### config.mk
export PLATFORM = asap7
export DESIGN_NAME = sccb_master_ctrl
export DESIGN_NICKNAME = d
export VERILOG_FILES = /design/src/rtl/sccb_pkg.sv /design/src/rtl/sccb_edge_detect.sv /design/src/rtl/sccb_master_ctrl.sv
export SDC_FILE = /design/constraint.sdc
export NUM_CORES = 1
export LEC_CHECK = 0
export BUFFER_PORTS_ARGS = -buffer_cell BUFx2_ASAP7_75t_R
export CORE_UTILIZATION = 43
export CORNER = TC
export CTS_BUF_LIST = BUFx2_ASAP7_75t_R BUFx4_ASAP7_75t_R BUFx8_ASAP7_75t_R
export CTS_CLUSTER_DIAMETER = 5
export DETAILED_ROUTE_END_ITERATION = 7
export HOLD_SLACK_MARGIN = 8.0
export PLACE_DENSITY_LB_ADDON = 0.2
export SYNTH_ARGS = -nofsm -noshare
export SYNTH_HDL_FRONTEND = slang
export SYNTH_SLANG_ARGS = --single-unit
### constraint.sdc
# times in ps, capacitances in fF
create_clock -name clk -period 311 [get_ports clk]
set_input_delay 46.65 -clock clk [delete_from_list [all_inputs] [get_ports clk]]
set_output_delay 46.65 -clock clk [all_outputs]
set_load 1 [all_outputs]
### src/rtl/sccb_pkg.sv
// Shared definitions for the SCCB master sequencer.
//   state_t    : sequencer FSM states
//   phase_t    : which 9-bit phase of a transaction is on the bus
//   phase_byte : byte transmitted (MSB first) during a given phase
package sccb_pkg;

    typedef enum logic [2:0] {
        IDLE,
        START_WAIT,
        START_HOLD,
        BIT,
        STOP_LOW,
        STOP_HIGH,
        DONE
    } state_t;

    typedef enum logic [2:0] {
        PH_ID_W,
        PH_ADDR,
        PH_DATA,
        PH_ID_R,
        PH_RDATA
    } phase_t;

    localparam logic SCCB_WRITE_BIT = 1'b0;
    localparam logic SCCB_READ_BIT  = 1'b1;
    localparam logic NA_BIT         = 1'b1;

    // The read-data phase transmits nothing; its byte is never driven.
    function automatic logic [7:0] phase_byte(
        input phase_t     ph,
        input logic [6:0] id,
        input logic [7:0] addr,
        input logic [7:0] wdata
    );
        logic [7:0] b;
        b = 8'h00;
        case (ph)
            PH_ID_W: b = {id, SCCB_WRITE_BIT};
            PH_ADDR: b = addr;
            PH_DATA: b = wdata;
            PH_ID_R: b = {id, SCCB_READ_BIT};
            default: b = 8'h00;
        endcase
        return b;
    endfunction

endpackage

### src/rtl/sccb_edge_detect.sv
// Registers the divider's sccb_clk and flags its edges, one clk wide.
//   clk, resetn : system clock, async active-low reset
//   sccb_clk    : divider SCCB clock (idles high)
//   rise, fall  : one-cycle edge strobes
module sccb_edge_detect (
    input  logic clk,
    input  logic resetn,
    input  logic sccb_clk,
    output logic rise,
    output logic fall
);

    logic sclk_q;

    // Reset to 1 so a bus that comes out of reset high shows no false edge.
    always_ff @(posedge clk or negedge resetn) begin
        if (!resetn) sclk_q <= 1'b1;
        else         sclk_q <= sccb_clk;
    end

    assign rise = sccb_clk & ~sclk_q;
    assign fall = ~sccb_clk & sclk_q;

endmodule

### src/rtl/sccb_master_ctrl.sv
// SCCB transaction sequencer. Takes one register write or read per
// valid/ready handshake and drives SIOC/SIOD with start, stop and 9th-bit
// handling, paced by the sibling divider's sccb_clk and mid_pulse.
//   clk, resetn         : system clock, async active-low reset
//   sccb_clk, mid_pulse : divider clock and mid-low strobe
//   req_*               : request handshake (rw, 7-bit id, addr, wdata)
//   rsp_valid, rd_data  : completion pulse and read byte
//   busy                : transaction in progress
//   sioc, siod_out, siod_oe, siod_in : SCCB pad signals
module sccb_master_ctrl
    import sccb_pkg::*;
#(
    parameter bit RELEASE_DC = 1'b1
) (
    input  logic       clk,
    input  logic       resetn,
    input  logic       sccb_clk,
    input  logic       mid_pulse,
    input  logic       req_valid,
    output logic       req_ready,
    input  logic       req_rw,
    input  logic [6:0] req_id,
    input  logic [7:0] req_addr,
    input  logic [7:0] req_wdata,
    output logic       rsp_valid,
    output logic [7:0] rd_data,
    output logic       busy,
    output logic       sioc,
    output logic       siod_out,
    output logic       siod_oe,
    input  logic       siod_in
);

    logic sclk_rise, sclk_fall;

    sccb_edge_detect u_edge (
        .clk      (clk),
        .resetn   (resetn),
        .sccb_clk (sccb_clk),
        .rise     (sclk_rise),
        .fall     (sclk_fall)
    );

    state_t     state_reg, state_next;
    phase_t     phase_reg, phase_next;
    logic [3:0] bit_idx_reg, bit_idx_next;
    logic       rw_reg, rw_next;
    logic [6:0] id_reg, id_next;
    logic [7:0] addr_reg, addr_next;
    logic [7:0] wdata_reg, wdata_next;
    logic [7:0] rd_shift_reg, rd_shift_next;
    logic       rd_pending_reg, rd_pending_next;
    logic       sioc_reg, sioc_next;
    logic       siod_out_reg, siod_out_next;
    logic       siod_oe_reg, siod_oe_next;
    logic       req_ready_reg, req_ready_next;
    logic       busy_reg, busy_next;
    logic       rsp_valid_reg, rsp_valid_next;
    logic [7:0] rd_data_reg, rd_data_next;

    logic [7:0] tx_byte;
    logic [2:0] tx_sel;

    assign tx_byte = phase_byte(phase_reg, id_reg, addr_reg, wdata_reg);
    // bit_idx 8..1 maps to byte bit 7..0 (8 wraps to 0, minus one gives 7).
    assign tx_sel  = bit_idx_reg[2:0] - 3'd1;

    always_ff @(posedge clk or negedge resetn) begin
        if (!resetn) begin
            state_reg      <= IDLE;
            phase_reg      <= PH_ID_W;
            bit_idx_reg    <= 4'd0;
            rw_reg         <= 1'b0;
            id_reg         <= 7'd0;
            addr_reg       <= 8'd0;
            wdata_reg      <= 8'd0;
            rd_shift_reg   <= 8'd0;
            rd_pending_reg <= 1'b0;
            sioc_reg       <= 1'b1;
            siod_out_reg   <= 1'b1;
            siod_oe_reg    <= 1'b1;
            req_ready_reg  <= 1'b1;
            busy_reg       <= 1'b0;
            rsp_valid_reg  <= 1'b0;
            rd_data_reg    <= 8'd0;
        end else begin
            state_reg      <= state_next;
            phase_reg      <= phase_next;
            bit_idx_reg    <= bit_idx_next;
            rw_reg         <= rw_next;
            id_reg         <= id_next;
            addr_reg       <= addr_next;
            wdata_reg      <= wdata_next;
            rd_shift_reg   <= rd_shift_next;
            rd_pending_reg <= rd_pending_next;
            sioc_reg       <= sioc_next;
            siod_out_reg   <= siod_out_next;
            siod_oe_reg    <= siod_oe_next;
            req_ready_reg  <= req_ready_next;
            busy_reg       <= busy_next;
            rsp_valid_reg  <= rsp_valid_next;
            rd_data_reg    <= rd_data_next;
        end
    end

    always_comb begin
        state_next      = state_reg;
        phase_next      = phase_reg;
        bit_idx_next    = bit_idx_reg;
        rw_next         = rw_reg;
        id_next         = id_reg;
        addr_next       = addr_reg;
        wdata_next      = wdata_reg;
        rd_shift_next   = rd_shift_reg;
        rd_pending_next = rd_pending_reg;
        siod_out_next   = siod_out_reg;
        siod_oe_next    = siod_oe_reg;
        req_ready_next  = req_ready_reg;
        busy_next       = busy_reg;
        rsp_valid_next  = 1'b0;
        rd_data_next    = rd_data_reg;
        // SIOC only toggles while bits or the stop setup are on the bus.
        sioc_next       = (state_reg == BIT || state_reg == STOP_LOW) ? sccb_clk : 1'b1;

        case (state_reg)
            IDLE: begin
                req_ready_next = 1'b1;
                if (req_valid && req_ready_reg) begin
                    rw_next         = req_rw;
                    id_next         = req_id;
                    addr_next       = req_addr;
                    wdata_next      = req_wdata;
                    req_ready_next  = 1'b0;
                    busy_next       = 1'b1;
                    phase_next      = PH_ID_W;
                    rd_pending_next = 1'b0;
                    state_next      = START_WAIT;
                end
            end
            START_WAIT: begin
                // SIOD falls while SIOC is held high: start condition.
                if (sclk_rise) begin
                    siod_out_next = 1'b0;
                    siod_oe_next  = 1'b1;
                    state_next    = START_HOLD;
                end
            end
            START_HOLD: begin
                if (sclk_fall) begin
                    bit_idx_next = 4'd8;
                    state_next   = BIT;
                end
            end
            BIT: begin
                if (mid_pulse) begin
                    if (bit_idx_reg != 4'd0) begin
                        if (phase_reg == PH_RDATA) begin
                            siod_out_next = 1'b1;
                            siod_oe_next  = 1'b0;
                        end else begin
                            siod_out_next = tx_byte[tx_sel];
                            siod_oe_next  = 1'b1;
                        end
                    end else if (phase_reg == PH_RDATA) begin
                        siod_out_next = NA_BIT;
                        siod_oe_next  = 1'b1;
                    end else if (RELEASE_DC) begin
                        siod_out_next = 1'b1;
                        siod_oe_next  = 1'b0;
                    end else begin
                        siod_out_next = 1'b0;
                        siod_oe_next  = 1'b1;
                    end
                end
                if (sclk_rise && phase_reg == PH_RDATA && bit_idx_reg != 4'd0) begin
                    rd_shift_next = {rd_shift_reg[6:0], siod_in};
                end
                if (sclk_fall) begin
                    if (bit_idx_reg != 4'd0) begin
                        bit_idx_next = bit_idx_reg - 4'd1;
                    end else begin
                        bit_idx_next = 4'd8;
                        case (phase_reg)
                            PH_ID_W: phase_next = PH_ADDR;
                            PH_ADDR: begin
                                if (rw_reg) begin
                                    // Read: close the address write, restart later.
                                    rd_pending_next = 1'b1;
                                    state_next      = STOP_LOW;
                                end else begin
                                    phase_next = PH_DATA;
                                end
                            end
                            PH_ID_R: phase_next = PH_RDATA;
                            default: state_next = STOP_LOW;
                        endcase
                    end
                end
            end
            STOP_LOW: begin
                if (mid_pulse) begin
                    siod_out_next = 1'b0;
                    siod_oe_next  = 1'b1;
                end
                if (sclk_rise) state_next = STOP_HIGH;
            end
            STOP_HIGH: begin
                // SIOD rises while SIOC is held high: stop condition.
                if (sclk_fall) begin
                    siod_out_next = 1'b1;
                    if (rd_pending_reg) begin
                        rd_pending_next = 1'b0;
                        phase_next      = PH_ID_R;
                        state_next      = START_WAIT;
                    end else begin
                        state_next = DONE;
                    end
                end
            end
            DONE: begin
                rsp_valid_next = 1'b1;
                if (rw_reg) rd_data_next = rd_shift_reg;
                busy_next      = 1'b0;
                req_ready_next = 1'b1;
                state_next     = IDLE;
            end
            default: state_next = IDLE;
        endcase
    end

    assign req_ready = req_ready_reg;
    assign busy      = busy_reg;
    assign rsp_valid = rsp_valid_reg;
    assign rd_data   = rd_data_reg;
    assign sioc      = sioc_reg;
    assign siod_out  = siod_out_reg;
    assign siod_oe   = siod_oe_reg;

endmodule

==> results of run 1 <==
## worst reg2reg max path: cells and delay by family, from the launching register on
kind                   cells  stage delay, ps
AO/OA/AOI/OAI              4             150
buffers and inverters      2              44
flip-flops                 1              62
AND/OR/NAND/NOR            1              46
## metrics by stage
step	setup WS (ps)	instance area [um2]	instances	total power [uW]
2_1_floorplan	10.4	48.8	386	889
3_3_place_gp	9.92	54.9	511	990
3_5_place_dp	6.28	54.9	511	995
4_1_cts	5.29	57.0	537	1140
5_1_grt	0.812	57.4	542	1180
6_report	7.86	57.4	542	1130
## layer usage
| metal | vias up | routed length (um) |
|---|---|---|
| M6 | 0 | 0 |
| M7 | - | 0 |
| M1 | 1319 | - |
| M3 | 182 | 403 |
| M4 | 37 | 83 |
| M2 | 1873 | 370 |
| M5 | 0 | 33 |
## cells in the mapped netlist
| master | instances | area, um2 |
|---|---|---|
| OA21x2 | 2 | 0.204 |
| OR3x1 | 8 | 0.700 |
| AO31x2 | 1 | 0.233 |
| AND4x1 | 11 | 1.12 |
| AOI221x1 | 2 | 0.408 |
| OA211x2 | 9 | 1.05 |
| BUFx6f | 3 | 0.437 |
| OAI21x1 | 5 | 0.583 |
| BUFx2 | 14 | 1.02 |
| XNOR2x2 | 2 | 0.321 |
| AO21x1 | 38 | 3.32 |
| INVx3 | 1 | 0.0729 |
| NOR2x1 | 12 | 1.05 |
| AND5x1 | 1 | 0.117 |
| XOR2x2 | 3 | 0.481 |
| TIEHIx1 | 1 | 0.0437 |
| INVx2 | 1 | 0.0583 |
| AO21x2 | 1 | 0.102 |
| OR4x1 | 5 | 0.510 |
| OR5x1 | 2 | 0.233 |
| AND2x2 | 33 | 2.89 |
| OR2x2 | 5 | 0.437 |
| AOI21x1 | 27 | 3.15 |
| INVx1 | 44 | 1.92 |
| AO221x1 | 4 | 0.583 |
| AND3x1 | 22 | 1.92 |
| OA222x2 | 1 | 0.175 |
| DFFASRHQNx1 | 58 | 22.0 |
| AO22x1 | 1 | 0.131 |
| NAND2x1 | 11 | 0.962 |
| BUFx4f | 1 | 0.117 |
## cell type report
cell class                      count  share of cell area (%)
Tie cell                           58                    4.42
Multi-Input combinational cell    206                    36.1
Sequential cell                    58                    38.3
Inverter                           46                    3.58
Clock buffer                       12                    1.88
Timing Repair Buffer               82                    11.3
Tap cell                           76                    3.86
Clock inverter                      4                   0.534
## power by group through the flow
stage	registers, uW	logic, uW	clock network, uW
6_report	398	595	140
2_1_floorplan	394	495	0
5_1_grt	404	627	151
3_5_place_dp	406	589	0
3_3_place_gp	405	585	0
4_1_cts	399	594	143
## final timing paths
check | to | start | cells after the start
setup / recovery | state_reg[0] | state_reg[2] | 7
hold / removal | wdata_reg[5] | req_wdata[5] | 3
setup reg to reg | state_reg[0] | state_reg[2] | 7
hold reg to reg | bit_idx_reg[3] | bit_idx_reg[3] | 1
max in group asynchronous | addr_reg[3] | resetn | 3
min in group asynchronous | rd_data[3] | resetn | 2
## timing repair
item,4_1_cts,5_1_grt
hold endpoints to repair,31,5
hold buffers,10,5
setup endpoints to repair,0,2
gates resized for setup,0,1
## cells by family (layout without fill, tap and decap cells)
| group | count (synthesis) | in the layout |
|---|---|---|
| AND/OR/NAND/NOR | 110 | 110 |
| XOR/XNOR | 5 | 5 |
| AO/OA/AOI/OAI | 91 | 91 |
| other | 1 | 58 |
| flip-flops | 58 | 58 |
| buffers and inverters | 64 | 144 |
==> reports/qor.txt, run 1 <==
Core Util, Final - 54.2%
TNS Setup - 0 ps
nets@finish - 491
first-pass GRT wire length - 1.48 mm
HP Class - input pin to register
grt M2 use - 17.9%
Port Buffers - 43
overflow left after global routing - 0
Num CTS Buffers - 9
drt pass-1 iters - 3
clk sinks - 58
IO Count - 44
XOR/XNOR share of the synthesized area - 1.73%
Ys Warns - 1
die area - 153 um2
Core ar. - 106 um2
Final Slew Violations - 0
Die Height - 12.4 um
Combinational Power Share - 52.5%
H-tree depth - 3
Synth cell types - 31
critical path's top delay family - compound AO/OA/AOI/OAI gates
CP endpoint kind - register
Worst Path Arrival - 362 ps
CTS root buffer - BUFx2
Critical-path top delay cell - DFFASRHQNx1
CTS clk-pin slew, worst paths - 31 ps
Total GRT Usage - 7.46%
drt drc - 0
Worst Max-Slew Pin Slew - 140 ps
Final Hold Vio Count - 0
final worst-path cycle share - 97.5%
Mean Syn Cell Area - 0.141 um2
synthesized flop and latch total - 58
P per Cell Area - 19,700 nW/um2
via count - 3,411
ANT nets after route - 0
DR vias/cell - 6.29
gate count after technology mapping - 329
TritonCTS clock tree - built
Storage cell area - 22.0 um2
Sw Share - 39.3%
worst-path maximum fanout - 14
M4 usage - 2.71%
DRT Wirelength - 891 um
post-DP HPWL - 667 um
LEAKAGE - 0.0404 uW
P&R area growth vs syn - 23.8%
Placer Congestion - 0.562
Critical path buffers and inverters - 2
RSZ-0062 raised after global routing - no
Worst-Skew Late Latency - 62 ps
Seq/Total Area, Yosys - 47.4%
minimum clock period - 303 ps
largest family of logic cells by synthesized area - simple AND/OR/NAND/NOR gates
Worst EP required - 370 ps
crit path cell chain - BUFx6f, INVx3, OR3x2, OA222x2, OA211x2, OA211x2, AO21x2
status - completed
1st-iter DRT viols - 145
CP Launch Type - register
WL/cell - 1.64 um
Switch Pwr - 445 uW
Worst slew margin - 56.2%
global route hottest layer - M2
fmax - 3300 MHz
layout cell share with drive strength beyond 1 - 33.9%
most frequent cells in the layout - BUFx2 (68), DFFASRHQNx1 (58), TIEHIx1 (58)
Reg power frac - 35.1%
ant diodes - 0
most frequent CP cell - OA211x2
vias in the first global route - 3,204
Clk pwr share - 12.3%
Final Setup Violations - 0
Die W - 12.4 um
post-synthesis compound-gate area fraction - 21.5%
grt M3 use - 13.9%
adder-cell share of the synthesized area - 0%
largest net degree at the start of global routing - 31
commonest non-fill, non-tap cell in the layout - BUFx2
setup slack, reg-to-reg - 8 ps
area share of and/or/nand/nor cells after synthesis - 21.5%
max cap viols - 0
Int Power - 688 uW
fillers - 624
initial core utilization - 43.8%
row cnt - 38
buffer count from post-CTS setup fixing - 0
slowest cell delay on critical path - 62 ps
crit path kind - register to register
Max VDD drop - 6.05 mV
cell area after synthesis - 46.4 um2
clock skew - 5.92 ps
clk buf depth - 2
Fin Hold WS - 15.6 ps
multi-input logic area - 20.7 um2
(Power assumes the default switching activity.)
==> run 2, diff against run 1 <==
SETUP_SLACK_MARGIN = 20.0   (was not set)
SLEW_MARGIN = 15   (was not set)
clock period = 260 ps   (was 311 ps; I/O delays follow)
==> run 2 against run 1 <==
Compared with the run above: the flow now finishes with violations (setup timing); clock power rose by 9%; global-route usage rose by 1.3 points; first-iteration DRC count fell by 47%; sequential power rose by 19%; fmax rose by 6.5%; die area did not move.
==> reports/qor.txt, run 2 (same netlist as run 1, synthesis figures left out) <==
Core ar. - 106 um2 (unchanged)
Num CTS Buffers - 9 (unchanged)
final worst-path cycle share - 110% (+12 points)
Storage cell area - 22.0 um2 (unchanged)
CTS clk-pin slew, worst paths - 30 ps (about the same)
RSZ-0062 raised after global routing - yes
Worst-Skew Late Latency - 63 ps (about the same)
Final Slew Violations - 0 (unchanged)
P&R area growth vs syn - 43.8%
CP Launch Type - register
initial core utilization - 43.8% (unchanged)
H-tree depth - 3 (unchanged)
slowest cell delay on critical path - 81 ps (+19 ps)
crit path cell chain - XNOR2x2, AND3x1, OR5x1, OA211x2, AO21x1, OA211x2
Placer Congestion - 0.582 (+3.6%)
failing checks - setup timing
LEAKAGE - 0.0565 uW (+40%)
multi-input logic area - 22.7 um2 (+9.5%)
Routed M3 length - 515 um (+28%)
Worst Max-Slew Pin Slew - 95.7 ps (-44.4 ps)
crit path kind - register to register
Fin Hold WS - 17.1 ps (+1.44 ps)
nets@finish - 562 (+14%)
commonest non-fill, non-tap cell in the layout - BUFx2
Final Setup Violations - 37 (+37)
CTS root buffer - BUFx2
dpl cell area - 57.9 um2 (+5.6%)
most frequent CP cell - OA211x2
overflow left after global routing - 0 (unchanged)
Worst Path Arrival - 346 ps (-16 ps)
row cnt - 38 (unchanged)
Port Buffers - 43 (unchanged)
1st-iter DRT viols - 77 (-47%)
CP endpoint kind - register
largest net degree at the start of global routing - 21 (-32%)
Overall Power - 1580 uW (+39%)
first-pass GRT wire length - 1.71 mm (+16%)
DRT Wirelength - 1.06 mm (+19%)
HP Class - input pin to register
Total GRT Usage - 8.81% (+1.3 points)
post-route setup slack - -24.7 ps (-32.6 ps)
post-DP HPWL - 725 um (+8.7%)
vias in the first global route - 3,553 (+11%)
ANT nets after route - 0 (unchanged)
Final Hold Vio Count - 0 (unchanged)
most frequent cells in the layout - BUFx2 (92), DFFASRHQNx1 (58), TIEHIx1 (58)
TritonCTS clock tree - built
Routed M4 length - 104 um (+25%)
WL/cell - 1.73 um (+5.5%)
fillers - 568 (-9.0%)
ant diodes - 0 (unchanged)
worst-path maximum fanout - 5 (-9)
die area - 153 um2 (unchanged)
IO Count - 44 (unchanged)
fin area - 66.6 um2 (+16%)
layout cell share with drive strength beyond 1 - 46.1% (+12 points)
P per Cell Area - 23,700 nW/um2 (+20%)
clock skew - 5.67 ps (-0.256 ps)
fmax - 3510 MHz (+6.5%)
Die Height - 12.4 um (unchanged)
minimum clock period - 285 ps (-18.4 ps)
status - complete, but fails checks
Worst EP required - 322 ps (-49 ps)
via count - 3,823 (+12%)
max cap viols - 0 (unchanged)
Critical-path top delay cell - DFFASRHQNx1
Worst slew margin - 70.1% (+14 points)
drt drc - 0 (unchanged)
clk buf depth - 2 (unchanged)
Max VDD drop - 7.22 mV (+19%)
clk sinks - 58 (unchanged)
DR vias/cell - 6.25 (-0.74%)
wire length on M2 - 411 um (+11%)
drt pass-1 iters - 4 (+1)
Die W - 12.4 um (unchanged)
run 2: worst max-delay path, delay by kind of cell (launching register included):
kind | cells | cell delay, ps
DFF | 1 | 81
xor gates and xnor gates | 1 | 47
AOI/OAI and AO/OA | 3 | 87
and+or+nand+nor | 2 | 67
run 2: metal layers:
layer	part of all wire, %	vias up	track usage (%)
M1	-	1460	-
M2	39	2113	21.2
M3	49	217	16.8
M4	9.8	33	2.39
M5	2.7	0	3.08
M6	0	0	0
M7	0	-	0
run 2: metrics by stage:
step	std cells	utilization [%]	setup WS, ps	TNS, ps
floorplan	386	-	-37.6	-137
global placement	542	54.8	-25.3	-289
detailed placement	542	54.8	-28.3	-394
CTS	603	61.8	-24.7	-338
global route	612	63.0	-29.6	-635
finish	612	63.0	-24.7	-379
run 2: path summary, 6_finish.rpt:
path	startpoint	cells past startpoint	endpoint	slack [ps]
max	phase_reg[1]	6	siod_out	-25
min	sccb_clk	3	u_edge.sclk_q	17
max reg2reg	phase_reg[1]	6	siod_out	-25
min reg2reg	busy	1	busy	56
max in group asynchronous	resetn	4	u_edge.sclk_q	183
min in group asynchronous	resetn	4	addr_reg[4]	24
run 2: what timing repair did:
item / 4_1_cts / 5_1_grt
cloned: 7 / 1
resized for setup: 61 / 13
hold endpoints to repair: 34 / 14
pin swaps: 25 / 18
endpoints found under the setup margin: 45 / 52
hold buffers: 32 / 4
setup buffers: 7 / 4
run 2: report_power, final:
group | internal [uW] | switching (uW)
combinational | 519 | 433
clock | 58.2 | 93.5
sequential | 400 | 73.5
run 2: area by class of cell:
cell class                      instances  share of cell area [%]
Clock inverter                          3                   0.284
Multi-Input combinational cell        206                    34.0
Tap cell                               76                    3.33
Clock buffer                           12                    1.47
Inverter                               46                    3.24
Tie cell                               58                    3.81
Sequential cell                        58                    33.0
Timing Repair Buffer                  153                    20.9
==> run 3, diff against run 2 <==
CORE_UTILIZATION = 54   (was 43)
==> run 3 against run 2 <==
Compared with the run above: sequential share of layout area down 0.079 points; count of clock-buffer cells in the layout is the same; cell count down 1.6%; the run still ends with setup timing unresolved; register-to-register slack barely moved; sequential power barely moved; routed wire length grew 5.8%; first-iteration DRC count up 77%; largest power group unchanged; critical path type unchanged; non-clock buffer count is 3 lower; flip-flop and latch count unchanged.
==> reports/qor.txt, run 3 (same netlist as run 1, synthesis figures left out) <==
largest net degree at the start of global routing - 20 (-4.8%)
crit path kind - register to register
Final Hold Vio Count - 0 (unchanged)
CP Depth - 8 (+2)
TNS Setup - -540 ps (-161 ps)
DR vias/cell - 6.60 (+5.6%)
Inst Count DP - 528 (-2.6%)
initial core utilization - 54.7% (+11 points)
reg2reg path depth - 8 (+2)
clock skew - 6.70 ps (+1.04 ps)
Sw Share - 38.4% (+0.33 points)
crit path cell chain - BUFx3, XOR2x2, NAND2x1, OA21x2, OA211x2, BUFx6f, AOI21x1, AO21x1
commonest non-fill, non-tap cell in the layout - BUFx2
status - complete, but fails checks
drt drc - 0 (unchanged)
layout cell share with drive strength beyond 1 - 45.3% (-0.76 points)
vias in the first global route - 3,593 (+1.1%)
Total GRT Usage - 10.7% (+1.9 points)
DRT Wirelength - 1.12 mm (+5.8%)
crit path from - state_reg[0]
CTS clk-pin slew, worst paths - 30 ps (about the same)
worst-path maximum fanout - 5 (unchanged)
P&R area growth vs syn - 44.1%
IO Count - 44 (unchanged)
failing checks - setup timing
RSZ-0062 raised after global routing - yes
Int Power - 993 uW (+1.6%)
Fin Hold WS - 16.5 ps (-0.608 ps)
reg2reg start - state_reg[0]
TritonCTS clock tree - built
Reg power frac - 29.3% (-0.7 points)
clk sinks - 58 (unchanged)
Combinational Power Share - 60.1% (-0.3 points)
Core ar. - 84.8 um2 (-20%)
worst hold path cell count - 4 (+1)
via count - 3,972 (+3.9%)
post-DP HPWL - 693 um (-4.4%)
final worst-path cycle share - 110% (about the same)
H-tree depth - 3 (unchanged)
Worst slew margin - 69.4% (-0.73 points)
dpl ws - -24.7 ps (+3.65 ps)
nets@finish - 559 (-0.53%)
critical path's top delay family - compound AO/OA/AOI/OAI gates
max cap viols - 0 (unchanged)
CP Launch Type - register
Worst-Skew Late Latency - 65 ps (+2 ps)
WL/cell - 1.87 um (+7.6%)
Port Buffers - 43 (unchanged)
HP Start - mid_pulse
slowest cell delay on critical path - 80 ps (-2 ps)
Num CTS Buffers - 9 (unchanged)
Final Slew Violations - 0 (unchanged)
Worst EP required - 305 ps (-17 ps)
P per Cell Area - 24,100 nW/um2 (+1.9%)
final std cells w/o fill - 602 (-1.6%)
CP endpoint kind - register
Worst Path Arrival - 330 ps (-17 ps)
most frequent cells in the layout - BUFx2 (91), DFFASRHQNx1 (58), TIEHIx1 (58)
post-route setup slack - -24.9 ps (-0.168 ps)
1st-iter DRT viols - 136 (+77%)
Placer Congestion - 0.594 (+2.1%)
overflow left after global routing - 0 (unchanged)
first-pass GRT wire length - 1.70 mm (-0.41%)
Critical path buffers and inverters - 2 (+2)
die area - 127 um2 (-17%)
LEAKAGE - 0.0571 uW (+1.1%)
CTS root buffer - BUFx2
minimum clock period - 285 ps (+0.168 ps)
row cnt - 34 (-11%)
HP Class - input pin to register
Core Util, Final - 78.8% (+16 points)
clk buf depth - 2 (unchanged)
Critical-path top delay cell - DFFASRHQNx1
fmax - 3510 MHz (about the same)
Worst Max-Slew Pin Slew - 98.1 ps (+2.34 ps)
drt pass-1 iters - 6 (+2)
Die W - 11.3 um (-9.0%)
ant diodes - 0 (unchanged)
Switch Pwr - 618 uW (+3.0%)
Max VDD drop - 7.34 mV (+1.7%)
Die Height - 11.3 um (-9.0%)
ANT nets after route - 0 (unchanged)
Final Setup Violations - 38 (+2.7%)
Clk pwr share - 10.6% (+1.0 points)
[run 3: cell count changes in the layout (fill, tap and decap cells not counted), moves of 2 or more]
cell | previous run | this run
AND3x2 | 2 | 0
BUFx6f | 23 | 18
INVx2 | 6 | 4
BUFx12f | 2 | 5
INVx4 | 0 | 2
BUFx3 | 47 | 45
AND3x4 | 2 | 4
[run 3: per-stage QoR]
stage                     total power, uW  cell area (um2)
after floorplan                      1070             49.0
after global placement               1270             57.4
after detailed placement             1280             57.4
after CTS                            1520             63.8
after global routing                 1660             66.8
final                                1610             66.8
[run 3: per-layer routing]
layer | GRT usage (%) | routed length (um) | share of wire, %
M2 | 25.1 | 380 | 34
M3 | 20.9 | 551 | 49
M4 | 2.81 | 142 | 13
M5 | 3.92 | 47 | 4.2
M6 | 0 | 0 | 0
M7 | 0 | 0 | 0
[run 3: repair_timing]
item | 4_1_cts | 5_1_grt
setup endpoints to repair | 53 | 53
setup buffers | 12 | 4
pin swaps | 16 | 39
endpoints found under the hold margin | 47 | 1
hold buffers | 37 | 1
cloned | 3 | 1
gates resized for setup | 22 | 44
[run 3: worst paths after layout]
path	to	slack (ps)
min in group asynchronous	state_reg[1]	23
max in group asynchronous	phase_reg[2]	156
min reg2reg	rd_shift_reg[7]	55
min	siod_oe	16
max reg2reg	state_reg[2]	-25
max	state_reg[2]	-25
[run 3: final cells by class]
class | count | area, um2
Multi-Input combinational cell | 206 | 22.9
Sequential cell | 58 | 22.0
Fill cell | 374 | 18.0
Timing Repair Buffer | 150 | 13.9
Tie cell | 58 | 2.54
Inverter | 46 | 2.14
Tap cell | 68 | 1.98
Clock buffer | 12 | 1.08
Clock inverter | 4 | 0.306
[run 3: worst min-delay path, delay by kind of cell]
kind / cells / cell delay, ps
AND/OR/NAND/NOR: 2 / 32
AO/OA/AOI/OAI: 1 / 9
buffers and inverters: 1 / 16
[run 3: power by group through the flow]
| stage | registers (uW) | logic [uW] | clock network, uW |
|---|---|---|---|
| after floorplan | 472 | 595 | 0 |
| after global placement | 474 | 792 | 0 |
| after detailed placement | 475 | 800 | 0 |
| after CTS | 465 | 880 | 171 |
| after global routing | 477 | 1000 | 182 |
| final | 471 | 969 | 171 |
